<file path="src/rtl/easyaxi_pkg.sv">
// Shared AXI constants, pattern seed and state encoding for the EasyAXI traffic generator.
package easyaxi_pkg;

    localparam logic [1:0]  AXI_RESP_OKAY  = 2'b00;
    localparam logic [1:0]  AXI_BURST_INCR = 2'b01;
    localparam logic [31:0] TG_PATTERN     = 32'hA5A5A5A5;

    typedef enum logic [2:0] {
        TG_IDLE    = 3'd0,
        TG_WR_ADDR = 3'd1,
        TG_WR_DATA = 3'd2,
        TG_WR_RESP = 3'd3,
        TG_RD_ADDR = 3'd4,
        TG_RD_DATA = 3'd5,
        TG_DONE    = 3'd6
    } tg_state_t;

endpackage

</file>
<file path="src/rtl/easyaxi_tg_watchdog.sv">
// Handshake-idle watchdog: counts active cycles without any channel handshake and flags expiry
// on the TIMEOUT_CYC-th such cycle.
module easyaxi_tg_watchdog #(
    parameter int TIMEOUT_CYC = 10000
) (
    input  logic i_clk,
    input  logic i_rst,
    input  logic i_active,
    input  logic i_handshake,
    output logic o_expire
);

    localparam int            CW    = $clog2(TIMEOUT_CYC + 1);
    localparam logic [CW-1:0] LIMIT = CW'(TIMEOUT_CYC - 1);

    logic [CW-1:0] r_count;

    assign o_expire = i_active && !i_handshake && (r_count == LIMIT);

    // idle counter: restarts on any handshake, outside the active states, and after expiry
    always_ff @(posedge i_clk or posedge i_rst) begin
        if (i_rst) begin
            r_count <= '0;
        end else if (!i_active || i_handshake || o_expire) begin
            r_count <= '0;
        end else begin
            r_count <= r_count + CW'(1);
        end
    end

endmodule

</file>
<file path="src/rtl/easyaxi_traffic_gen.sv">
// AXI master traffic generator: writes TXN_NUM INCR bursts of an address-derived pattern,
// reads them back, checks every beat and reports sticky error/timeout status with done.
module easyaxi_traffic_gen
    import easyaxi_pkg::*;
#(
    parameter int                    ADDR_WIDTH  = 32,
    parameter int                    DATA_WIDTH  = 32,
    parameter int                    TXN_NUM     = 8,
    parameter int                    BURST_LEN   = 4,
    parameter logic [ADDR_WIDTH-1:0] BASE_ADDR   = '0,
    parameter int                    TIMEOUT_CYC = 10000
) (
    input  logic                  clk,
    input  logic                  rst,
    input  logic                  enable,
    output logic                  done,
    output logic                  error,
    output logic                  timeout,
    output logic                  awvalid,
    input  logic                  awready,
    output logic [ADDR_WIDTH-1:0] awaddr,
    output logic [7:0]            awlen,
    output logic                  wvalid,
    input  logic                  wready,
    output logic [DATA_WIDTH-1:0] wdata,
    output logic                  wlast,
    input  logic                  bvalid,
    output logic                  bready,
    input  logic [1:0]            bresp,
    output logic                  arvalid,
    input  logic                  arready,
    output logic [ADDR_WIDTH-1:0] araddr,
    output logic [7:0]            arlen,
    input  logic                  rvalid,
    output logic                  rready,
    input  logic [DATA_WIDTH-1:0] rdata,
    input  logic [1:0]            rresp,
    input  logic                  rlast
);

    localparam int               BEAT_BYTES  = DATA_WIDTH / 8;
    localparam int               BURST_BYTES = BURST_LEN * BEAT_BYTES;
    localparam int               TXN_W       = $clog2(TXN_NUM + 1);
    localparam logic [TXN_W-1:0] LAST_TXN    = TXN_W'(TXN_NUM - 1);
    localparam logic [7:0]       LAST_BEAT   = 8'(BURST_LEN - 1);

    if (BURST_BYTES > 4096) begin : g_chk_4k
        $error("easyaxi_traffic_gen: burst crosses a 4KB boundary");
    end
    if ((BASE_ADDR % BURST_BYTES) != 0) begin : g_chk_align
        $error("easyaxi_traffic_gen: BASE_ADDR not aligned to burst size");
    end

    function automatic logic [ADDR_WIDTH-1:0] beat_addr(input logic [ADDR_WIDTH-1:0] base,
                                                        input logic [7:0] beat);
        return base + ADDR_WIDTH'(beat) * ADDR_WIDTH'(BEAT_BYTES);
    endfunction

    // pattern word is replicated bitwise across the data bus, truncating the top copy
    function automatic logic [DATA_WIDTH-1:0] beat_pattern(input logic [ADDR_WIDTH-1:0] a);
        logic [ADDR_WIDTH-1:0] v;
        logic [DATA_WIDTH-1:0] d;
        v = a ^ ADDR_WIDTH'(TG_PATTERN);
        for (int i = 0; i < DATA_WIDTH; i++) begin
            d[i] = v[i % ADDR_WIDTH];
        end
        return d;
    endfunction

    tg_state_t        r_state;
    tg_state_t        w_next_state;
    logic [TXN_W-1:0] r_txn;
    logic [7:0]       r_beat;
    logic             w_aw_hs, w_w_hs, w_b_hs, w_ar_hs, w_r_hs;
    logic             w_any_hs, w_active, w_expire, w_last_beat, w_last_txn;

    assign w_aw_hs     = awvalid && awready;
    assign w_w_hs      = wvalid && wready;
    assign w_b_hs      = bvalid && bready;
    assign w_ar_hs     = arvalid && arready;
    assign w_r_hs      = rvalid && rready;
    assign w_any_hs    = w_aw_hs || w_w_hs || w_b_hs || w_ar_hs || w_r_hs;
    assign w_active    = (r_state != TG_IDLE) && (r_state != TG_DONE);
    assign w_last_beat = (r_beat == LAST_BEAT);
    assign w_last_txn  = (r_txn == LAST_TXN);

    easyaxi_tg_watchdog #(
        .TIMEOUT_CYC (TIMEOUT_CYC)
    ) u_watchdog (
        .i_clk       (clk),
        .i_rst       (rst),
        .i_active    (w_active),
        .i_handshake (w_any_hs),
        .o_expire    (w_expire)
    );

    // next-state logic; watchdog expiry overrides every other transition
    always_comb begin
        w_next_state = r_state;
        if (w_expire) begin
            w_next_state = TG_DONE;
        end else begin
            case (r_state)
                TG_IDLE:    w_next_state = enable ? TG_WR_ADDR : TG_IDLE;
                TG_WR_ADDR: w_next_state = w_aw_hs ? TG_WR_DATA : TG_WR_ADDR;
                TG_WR_DATA: w_next_state = (w_w_hs && wlast) ? TG_WR_RESP : TG_WR_DATA;
                TG_WR_RESP: w_next_state = !w_b_hs ? TG_WR_RESP :
                                           (w_last_txn ? TG_RD_ADDR : TG_WR_ADDR);
                TG_RD_ADDR: w_next_state = w_ar_hs ? TG_RD_DATA : TG_RD_ADDR;
                TG_RD_DATA: w_next_state = !(w_r_hs && w_last_beat) ? TG_RD_DATA :
                                           (w_last_txn ? TG_DONE : TG_RD_ADDR);
                TG_DONE:    w_next_state = enable ? TG_DONE : TG_IDLE;
                default:    w_next_state = TG_IDLE;
            endcase
        end
    end

    // state register
    always_ff @(posedge clk or posedge rst) begin
        if (rst) begin
            r_state <= TG_IDLE;
        end else begin
            r_state <= w_next_state;
        end
    end

    // registered channel controls, payloads, counters and sticky status
    always_ff @(posedge clk or posedge rst) begin
        if (rst) begin
            awvalid <= 1'b0;
            wvalid  <= 1'b0;
            bready  <= 1'b0;
            arvalid <= 1'b0;
            rready  <= 1'b0;
            done    <= 1'b0;
            error   <= 1'b0;
            timeout <= 1'b0;
            awaddr  <= '0;
            awlen   <= 8'd0;
            araddr  <= '0;
            arlen   <= 8'd0;
            wdata   <= '0;
            wlast   <= 1'b0;
            r_txn   <= '0;
            r_beat  <= 8'd0;
        end else begin
            awvalid <= (w_next_state == TG_WR_ADDR);
            wvalid  <= (w_next_state == TG_WR_DATA);
            bready  <= (w_next_state == TG_WR_RESP);
            arvalid <= (w_next_state == TG_RD_ADDR);
            rready  <= (w_next_state == TG_RD_DATA);
            done    <= (w_next_state == TG_DONE);
            if (w_expire) begin
                timeout <= 1'b1;
            end
            case (r_state)
                TG_IDLE: begin
                    if (enable) begin
                        r_txn   <= '0;
                        r_beat  <= 8'd0;
                        error   <= 1'b0;
                        timeout <= 1'b0;
                        awaddr  <= BASE_ADDR;
                        awlen   <= LAST_BEAT;
                        arlen   <= LAST_BEAT;
                    end
                end
                TG_WR_ADDR: begin
                    if (w_aw_hs) begin
                        r_beat <= 8'd0;
                        wdata  <= beat_pattern(awaddr);
                        wlast  <= (LAST_BEAT == 8'd0);
                    end
                end
                TG_WR_DATA: begin
                    if (w_w_hs && !wlast) begin
                        r_beat <= r_beat + 8'd1;
                        wdata  <= beat_pattern(beat_addr(awaddr, r_beat + 8'd1));
                        wlast  <= ((r_beat + 8'd1) == LAST_BEAT);
                    end
                end
                TG_WR_RESP: begin
                    if (w_b_hs) begin
                        if (bresp != AXI_RESP_OKAY) begin
                            error <= 1'b1;
                        end
                        if (w_last_txn) begin
                            r_txn  <= '0;
                            araddr <= BASE_ADDR;
                        end else begin
                            r_txn  <= r_txn + TXN_W'(1);
                            awaddr <= awaddr + ADDR_WIDTH'(BURST_BYTES);
                        end
                    end
                end
                TG_RD_ADDR: begin
                    if (w_ar_hs) begin
                        r_beat <= 8'd0;
                    end
                end
                TG_RD_DATA: begin
                    if (w_r_hs) begin
                        if ((rresp != AXI_RESP_OKAY) || (rlast != w_last_beat) ||
                            (rdata != beat_pattern(beat_addr(araddr, r_beat)))) begin
                            error <= 1'b1;
                        end
                        r_beat <= r_beat + 8'd1;
                        if (w_last_beat && !w_last_txn) begin
                            r_txn  <= r_txn + TXN_W'(1);
                            araddr <= araddr + ADDR_WIDTH'(BURST_BYTES);
                        end
                    end
                end
                default: begin
                end
            endcase
        end
    end

endmodule

</file>
<file path="config.mk">
export PLATFORM = ihp-sg13g2
export DESIGN_NAME = easyaxi_traffic_gen
export DESIGN_NICKNAME = d
export VERILOG_FILES = /design/src/rtl/easyaxi_pkg.sv /design/src/rtl/easyaxi_tg_watchdog.sv /design/src/rtl/easyaxi_traffic_gen.sv
export SDC_FILE = /design/constraint.sdc
export NUM_CORES = 1
export LEC_CHECK = 0
export BUFFER_PORTS_ARGS = -buffer_cell sg13g2_buf_2
export CAP_MARGIN = 5
export CORE_ASPECT_RATIO = 1.5
export CORE_UTILIZATION = 45
export DETAILED_ROUTE_END_ITERATION = 10
export GPL_ROUTABILITY_DRIVEN = 0
export PLACE_DENSITY = 0.78
export REMOVE_ABC_BUFFERS = 1
export SETUP_SLACK_MARGIN = 0.15
export SYNTH_ARGS = -nofsm -noshare
export SYNTH_HDL_FRONTEND = slang
export SYNTH_SLANG_ARGS = --single-unit
</file>
<file path="constraint.sdc">
create_clock -name clk -period 3.88 [get_ports clk]
set_clock_uncertainty 0.15 [all_clocks]
set_input_delay 0.776 -clock clk [delete_from_list [all_inputs] [get_ports clk]]
set_output_delay 0.776 -clock clk [all_outputs]
set_load 0.02 [all_outputs]
</file>
==> results.yml, run 1 <==
power:
  power.total_w: 0.00433
  pwr-share-comb_pct: 14.2
  leakage_nw: 1100
  power_per_cell_area_nw_per_um2: 241
  power.switching_w: 0.000968
  irDropWorstVdd_mv: 3.80
  power.share.clock_pct: 39.8
  seq_power_share_pct: 46.0
  power.share.switching_pct: 22.3
  intPower_w: 0.00336
setup_path:
  cp_slowest_cell: "a22oi_1"
  r2r_end: "wdata[31]"
  path_class: "flip-flop to flip-flop"
  reg2reg_depth: 11
  critical-path-max-stage-delay_ps: 350
  cp_num_buf_inv: 2
  r2r_setup_slack_ps: 1230
  worstSetupEndpointType: "flip-flop"
  path_cells: "buf_1, nand4_1, nor2_2, mux2_1, mux2_1, or4_1, a22oi_1, buf_1, nor4_1, xor2_1, a21oi_1"
  start_kind: "flip-flop"
  arrival_ps: 2750
  crit_required_ps: 3970
  critical-path-top-delay-family: "simple AND/OR/NAND/NOR gates"
  r2r-start: "r_beat[1]"
  critPathMaxFanout: 8
die:
  die_y_um: 263
  ioPinCount: 166
  fp.coreArea_um2: 33800
  num_rows: 59
  n_tap_cell: 0
  start_util_pct: 46.1
  fp.dieArea_um2: 49200
  die_w_um: 187
route:
  routedWlPerCell_um: 27.9
  dr_total_vias: 8024
  totalWireLength_um: 34700
  via_per_inst: 6.46
  drc: 0
  drtAntennaViolNets: 0
  drtIter0Drc: 578
  dr.pass1.iters: 5
timing:
  fmax_mhz: 377
  hold_violations: 0
  tightest_slew_ps: 461
  final.min_clock_period_ps: 2650
  slew_headroom_pct: 81.6
  fin_setup_tns_ps: 0
  rsz0062_at_grt: "false"
  drv_fanout: 1
  fin_crit_sh_pct: 68.4
  drv_slew: 0
  setup_viol: 0
synth:
  syn_inst: 1080
  synth_mux_area_share_pct: 1.74
  yosys.area.top_type: "dfrbpq_1"
  synthSimpleGateAreaFrac_pct: 27.8
  ys_ff_latch: 126
  synthTopCellsByArea: "dfrbpq_1 (40%), xnor2_1 (6.9%), o21ai_1 (5.7%)"
  synth.top_cell.area_share_pct: 39.6
  synth_cell_types: 36
  synth_comb_area_leader: "simple AND/OR/NAND/NOR gates"
  netlist_area_um2: 15600
  postSynthAreaPerCell_um2: 14.5
  yosys_warnings: 1
  synth_compound_area_share_pct: 11.0
  yosysSeqAreaShare_pct: 39.6
  synth-xor-area-share_pct: 10.7
grt:
  grt_antenna_before_repair: 0
  grtUsageTotal_pct: 9.41
  grt_pass1_wl_um: 53700
  first_global_vias: 7735
  grt_max_degree: 17
  grt_overflow: 0
placed_design:
  hpwlAfterDp_um: 27200
  portBuffers: 144
clock_tree:
  cts_tree: "done"
  cts.sink_count: 126
  cts_hold_buf: 0
  ctsLongestPathBuffers: 3
  post_cts_resized: 0
  path_clk_slew_ps: 30
  cts_root_buf: "buf_8"
  cts_buffers: 49
  cts_setup_buffers: 0
  clk_latency_ps: 370
  htreeDepth: 5
cells_and_area:
  antenna_cells: 0
  final_core_util_pct: 53.0
  drive_gt1_share_pct: 17.9
  final_nets: 1287
  area_growth_pct: 14.9
hold_path:
  hold_depth: 1
  min_to: "r_txn[3]"
  hold_class: "flip-flop to flip-flop"
  hold_start: "r_txn[3]"
status:
  violations: "fanout limit"
  status: "finished with violations"
run:
  maxCapViolCount: 0
[worst max path at each step]
stage / startpoint / slack (ps) / end / depth (start not counted)
2_1_floorplan: rst / 590 / araddr[10] / 1
3_3_place_gp: rdata[1] / 1220 / error / 10
3_5_place_dp: rdata[1] / 1240 / error / 10
4_1_cts: r_beat[1] / 1250 / wdata[31] / 11
5_1_grt: r_beat[1] / 1060 / wdata[17] / 11
6_report: r_beat[1] / 1230 / wdata[31] / 11
[power groups by stage]
stage	Combinational (W)	Clock (W)	Sequential (W)
global route	0.000680	0.00180	0.00200
detailed placement	0.000609	0	0.00201
CTS	0.000615	0.00173	0.00199
global placement	0.000597	0	0.00200
finish	0.000616	0.00172	0.00199
floorplan	0.000304	0	0.00206
[Yosys cell counts]
cell type,count
dfrbpq_1,126
nand2_1,111
nor2_1,105
o21ai_1,98
buf_1,80
xnor2_1,74
a21oi_1,47
inv_1,46
nand3_1,45
xor2_1,41
and2_1,34
buf_2,31
nor3_1,28
nand4_1,24
nand2b_1,22
a22oi_1,15
mux2_1,15
nor4_1,15
nor4_2,15
nor2b_1,14
a21o_1,11
or2_1,10
and4_1,9
buf_4,9
and3_1,8
buf_8,8
nor2_2,7
or3_1,7
a221oi_1,6
or4_1,6
nand3b_1,5
nand2_2,2
nor2b_2,2
nor3_2,2
a21oi_2,1
tielo,1
[per-stage QoR]
step	std cells	cell area, um2	worst slack, ps	hold WS (ps)
after floorplan	972	14600	591	107
after global placement	1191	16400	1220	117
after detailed placement	1191	16400	1240	121
after CTS	1242	17900	1250	129
after global routing	1242	17900	1060	138
final	1242	17900	1230	125
[state kept, by name (all words and copies together) (netlist names), 3 cells and up]
register            cells
u_watchdog.r_count     14
araddr                 28
wdata                  31
awaddr                 28
r_beat                  8
r_txn                   4
r_state                 3
[area by class of cell]
class	instances	area, um2
Clock buffer	49	1500
Clock inverter	2	10.9
Fill cell	1893	15900
Inverter	46	250
Multi-Input combinational cell	779	8000
Sequential cell	126	6170
Tie cell	21	152
Timing Repair Buffer	219	1850
[placed cells by master (no fill, tap or decap), types with 7 or more instances in the layout]
cell / n
a21o_1: 11
a21oi_1: 47
a22oi_1: 15
and2_1: 34
and3_1: 8
and4_1: 9
buf_1: 75
buf_16: 16
buf_2: 144
buf_8: 33
dfrbpq_1: 126
inv_1: 48
mux2_1: 15
nand2_1: 111
nand2b_1: 22
nand3_1: 45
nand4_1: 24
nor2_1: 105
nor2_2: 7
nor2b_1: 14
nor3_1: 28
nor4_1: 15
nor4_2: 15
o21ai_1: 98
or2_1: 10
or3_1: 7
tielo: 21
xnor2_1: 74
xor2_1: 41
[cells by family (layout without fill, tap and decap cells)]
group	Yosys count	count (layout)
muxes	15	15
and+or+nand+nor	471	471
buffers and inverters	174	316
AOI/OAI and AO/OA	178	178
DFF	126	126
other	1	21
xor gates and xnor gates	115	115
[worst reg2reg max path: cells and delay by family, from the launching register on]
kind | cells | stage delay, ps
AO/OA/AOI/OAI | 2 | 450
XOR/XNOR | 1 | 120
flip-flops | 1 | 240
multiplexers | 2 | 340
buffers and inverters | 2 | 450
AND/OR/NAND/NOR | 4 | 780
[metal layers]
| layer | routed length (um) | vias up | track usage (%) |
|---|---|---|---|
| Metal3 | 13900 | 326 | 13.1 |
| Metal5 | 0 | - | 0 |
| Metal2 | 18700 | 3695 | 25.1 |
| Metal1 | - | 4003 | - |
| Metal4 | 2120 | 0 | 0.565 |
(Power assumes the default switching activity.)
==> run 2, diff against run 1 <==
==> constraint.sdc (replaced) <==
create_clock -name clk -period 2.5 [get_ports clk]
set_clock_uncertainty 0.15 [all_clocks]
set_input_delay 0.5 -clock clk [delete_from_list [all_inputs] [get_ports clk]]
set_output_delay 0.5 -clock clk [all_outputs]
set_load 0.02 [all_outputs]
==> results.yml, run 2 (synthesis gave the netlist of run 1 again) <==
cells_and_area:
  layout_commonest_cell: "buf_2"
  drive_gt1_share_pct: 18.1
  fillers: 1859
  largest_register: "wdata"
  final_cell_mix: "buf_2 (147), dfrbpq_1 (126), nand2_1 (111), nor2_1 (105), o21ai_1 (98)"
  largestRegisters: "wdata: 31 flops, araddr: 28 flops, awaddr: 28 flops"
  final_nets: 1307
  area_growth_pct: 16.2
  largest_reg_flops: 31
  finalNonFillerCells: 1262
  antenna_cells: 0
clock_tree:
  path_clk_slew_ps: 20
  cts.sink_count: 126
  htreeDepth: 5
  cts_tree: "done"
  ctsLongestPathBuffers: 3
  clk_latency_ps: 370
  cts_hold_buf: 0
  cts_root_buf: "buf_8"
  cts_buffers: 49
die:
  fp.dieArea_um2: 49200
  ioPinCount: 166
  die_y_um: 263
  die_w_um: 187
  start_util_pct: 46.1
  n_tap_cell: 0
  num_rows: 59
  fp.coreArea_um2: 33800
setup_path:
  cp_num_buf_inv: 3
  path_cells: "buf_1, and4_1, a221oi_1, nor4_1, mux2_1, and2_1, a22oi_1, buf_8, buf_8, nor4_1, xor2_1, a21oi_1"
  start_kind: "flip-flop"
  cp_slowest_cell: "dfrbpq_1"
  critical-path-top-delay-family: "simple AND/OR/NAND/NOR gates"
  critPathMaxFanout: 8
  path_class: "flip-flop to flip-flop"
  arrival_ps: 2290
  crit_required_ps: 2580
  critical-path-max-stage-delay_ps: 260
  worstSetupEndpointType: "flip-flop"
power:
  irDropWorstVdd_mv: 10.6
  leakage_nw: 1090
  power_per_cell_area_nw_per_um2: 370
route:
  dr_total_vias: 8162
  totalWireLength_um: 35500
  drtAntennaViolNets: 0
  drc: 0
  via_per_inst: 6.47
  drtIter0Drc: 602
  routedWlPerCell_um: 28.1
  dr.pass1.iters: 5
timing:
  hold_violations: 0
  slew_headroom_pct: 82.0
  setup_viol: 0
  drv_slew: 0
  tightest_slew_ps: 450
  hold_slack_ps: 124
  rsz0062_at_grt: "false"
  fin_crit_sh_pct: 88.3
  final.min_clock_period_ps: 2210
  drv_fanout: 1
  fmax_mhz: 453
grt:
  grt_antenna_before_repair: 0
  grtUsageTotal_pct: 9.48
  grt_overflow: 0
  grt_pass1_wl_um: 54100
  first_global_vias: 7881
  grt_max_degree: 17
placed_design:
  place_inst: 1209
  hpwlAfterDp_um: 27900
  portBuffers: 144
hold_path:
  hold_class: "flip-flop to flip-flop"
status:
  status: "finished with violations"
  violations: "fanout limit"
run:
  maxCapViolCount: 0
-- run 2: final timing paths --
path | from | end | depth (start not counted) | slack [ps]
max in group asynchronous | rst | wdata[19] | 5 | 1190
worst max-delay path | r_beat[3] | wdata[31] | 12 | 290
min in group asynchronous | rst | u_watchdog.r_count[9] | 2 | 350
worst min-delay path | r_txn[3] | r_txn[3] | 1 | 120
worst min register to register | r_txn[3] | r_txn[3] | 1 | 120
worst max register to register | r_beat[3] | wdata[31] | 12 | 290
-- run 2: area by class of cell --
class / instances / area [um2] / share of cell area, %
inverter: 46 / 250 / 1.38
tie: 21 / 152 / 0.840
multi-input combinational: 779 / 8000 / 44.1
clock inverter: 2 / 10.9 / 0.0600
clock buffer: 49 / 1500 / 8.29
sequential: 126 / 6170 / 34.0
timing repair buffer: 239 / 2050 / 11.3
-- run 2: timing repair --
item                       4_1_cts  5_1_grt
setup endpoints to repair        4       22
resized for setup                0        0
gates cloned                     0        0
setup buffers                    0        2
pin swaps                        1        2
-- run 2: metal layers --
metal	track usage (%)	vias to the layer above	share of wire (%)	wire [um]
Metal2	25.8	3809	54	19300
Metal4	0.203	5	5.5	1970
Metal5	0	-	0.14	48
Metal1	-	4038	-	-
Metal3	13.1	310	40	14100
-- run 2: where the power goes --
part / total, W / internal [W] / switching (W)
clock: 0.00266 / 0.00189 / 0.000763
combinational: 0.000958 / 0.000337 / 0.000621
sequential: 0.00310 / 0.00299 / 0.000112
-- run 2: metrics by stage --
stage | instance area (um2) | setup slack (ps) | power (W) | utilization, % | setup TNS [ps]
after CTS | 18100 | 151 | 0.00673 | 53.5 | 0
after detailed placement | 16600 | 139 | 0.00406 | 49.0 | 0
after global routing | 18100 | 159 | 0.00694 | 53.6 | 0
after global placement | 16600 | 167 | 0.00405 | 49.0 | 0
after floorplan | 14600 | -513 | 0.00367 | - | -64700
final | 18100 | 292 | 0.00672 | 53.6 | 0
==> run 3, diff against run 2 <==
--- a/config.mk
+++ b/config.mk
@@ -12,6 +12,7 @@
 export DETAILED_ROUTE_END_ITERATION = 10
 export GPL_ROUTABILITY_DRIVEN = 0
 export PLACE_DENSITY = 0.78
+export RECOVER_POWER = 50
 export REMOVE_ABC_BUFFERS = 1
 export SETUP_SLACK_MARGIN = 0.15
 export SYNTH_ARGS = -nofsm -noshare
==> results.yml, run 3 (synthesis gave the netlist of run 1 again) <==
timing:
  worst_slack_ps: 301
  drv_slew: 0
  rsz0062_at_grt: "false"
  fmax_mhz: 455
  drv_fanout: 1
  tightest_slew_ps: 446
  final.min_clock_period_ps: 2200
  slew_headroom_pct: 82.2
  hold_violations: 0
  fin_crit_sh_pct: 87.9
  setup_viol: 0
setup_path:
  critical-path-max-stage-delay_ps: 260
  arrival_ps: 2280
  critPathMaxFanout: 8
  cp_slowest_cell: "dfrbpq_1"
  r2r-start: "r_beat[3]"
  path_cells: "buf_1, and4_1, a221oi_1, nor4_1, mux2_1, and2_1, a22oi_1, buf_8, buf_8, nor4_1, xor2_1, a21oi_1"
  reg2reg_depth: 12
  worstSetupEndpointType: "flip-flop"
  path_class: "flip-flop to flip-flop"
  crit_required_ps: 2580
  timing.critical_path.from: "r_beat[3]"
  start_kind: "flip-flop"
cells_and_area:
  layout_commonest_cell: "buf_1"
  largest_reg_flops: 31
  drive_gt1_share_pct: 14.2
  final_area_um2: 18000
  antenna_cells: 0
  largest_register: "wdata"
  largestRegisters: "wdata: 31 flops, araddr: 28 flops, awaddr: 28 flops"
  seqCellArea_um2: 6170
  final_nets: 1307
  multi_input_area_um2: 8000
  final_cell_mix: "buf_1 (138), dfrbpq_1 (126), nand2_1 (111), nor2_1 (105)"
  area_growth_pct: 15.6
  fillers: 1879
die:
  fp.coreArea_um2: 33800
  die_w_um: 187
  num_rows: 59
  ioPinCount: 166
  die_y_um: 263
  start_util_pct: 46.1
  n_tap_cell: 0
  fp.dieArea_um2: 49200
grt:
  first_global_vias: 7881
  grt_overflow: 0
  grt_max_degree: 17
  grtUsageTotal_pct: 9.48
  grt_pass1_wl_um: 54100
  grt_antenna_before_repair: 0
hold_path:
  hold_depth: 1
  hold_start: "r_txn[3]"
  hold_class: "flip-flop to flip-flop"
placed_design:
  hpwlAfterDp_um: 27900
  portBuffers: 144
  dpl-instance-area_um2: 16600
  place_ws_ps: 139
route:
  dr_total_vias: 8185
  drtIter0Drc: 518
  drc: 0
  routedWlPerCell_um: 28.1
  dr.pass1.iters: 5
  totalWireLength_um: 35500
  drtAntennaViolNets: 0
  via_per_inst: 6.49
status:
  status: "finished with violations"
  violations: "fanout limit"
clock_tree:
  cts.sink_count: 126
  ctsLongestPathBuffers: 3
  cts_root_buf: "buf_8"
  cts_tree: "done"
  cts_buffers: 49
  htreeDepth: 5
  path_clk_slew_ps: 20
  clk_latency_ps: 370
  post_cts_resized: 0
run:
  maxCapViolCount: 0
power:
  power_per_cell_area_nw_per_um2: 371
  irDropWorstVdd_mv: 10.6
  leakage_nw: 1090
[run 3: cell count changes in the layout (fill, tap and decap cells not counted)]
| cell | previous run | this run |
|---|---|---|
| buf_2 | 147 | 98 |
| buf_1 | 89 | 138 |
[run 3: layout make-up]
| class | count | share of cell area, % |
|---|---|---|
| clock buffer | 49 | 8.33 |
| clock inverter | 2 | 0.0603 |
| inverter | 46 | 1.39 |
| multi-input combinational | 779 | 44.3 |
| sequential | 126 | 34.2 |
| tie | 21 | 0.844 |
| timing repair buffer | 239 | 10.9 |
[run 3: routing by layer]
metal   GRT usage, %  wire, um
Metal2          25.8     19200
Metal3          13.1     14200
Metal4         0.203      2000
Metal5             0        27
[run 3: power by group]
group / internal (W) / switching [W] / total, W
Clock: 0.00189 / 0.000761 / 0.00266
Sequential: 0.00299 / 0.000111 / 0.00310
Combinational: 0.000310 / 0.000621 / 0.000932
[run 3: metrics by stage]
step	TNS [ps]	hold WS, ps	power (W)	utilization (%)	instances
global placement	0	119	0.00405	49.0	1209
CTS	0	127	0.00673	53.5	1260
finish	0	124	0.00669	53.4	1262
detailed placement	0	120	0.00406	49.0	1209
floorplan	-64700	107	0.00367	-	972
global route	0	135	0.00692	53.4	1262
[run 3: worst max-delay path, delay by kind of cell (launching register included)]
kind | cells | cell delay, ps
AND/OR/NAND/NOR | 4 | 720
buffers and inverters | 3 | 380
flip-flops | 1 | 260
AO/OA/AOI/OAI | 3 | 260
multiplexers | 1 | 150
XOR/XNOR | 1 | 150
[run 3: final timing paths]
path / end / slack, ps
worst min-delay path: r_txn[3] / 120
max in group asynchronous: araddr[24] / 1090
worst min register to register: r_txn[3] / 120
worst max-delay path: wdata[31] / 300
worst max register to register: wdata[31] / 300
min in group asynchronous: u_watchdog.r_count[9] / 350
[run 3: what timing repair did]
item                                    CTS  global route
endpoints found under the hold margin     0             0
hold buffers                              0             0
endpoints found under the setup margin    4            22
setup buffers                             0             2
pin swaps                                 1             2
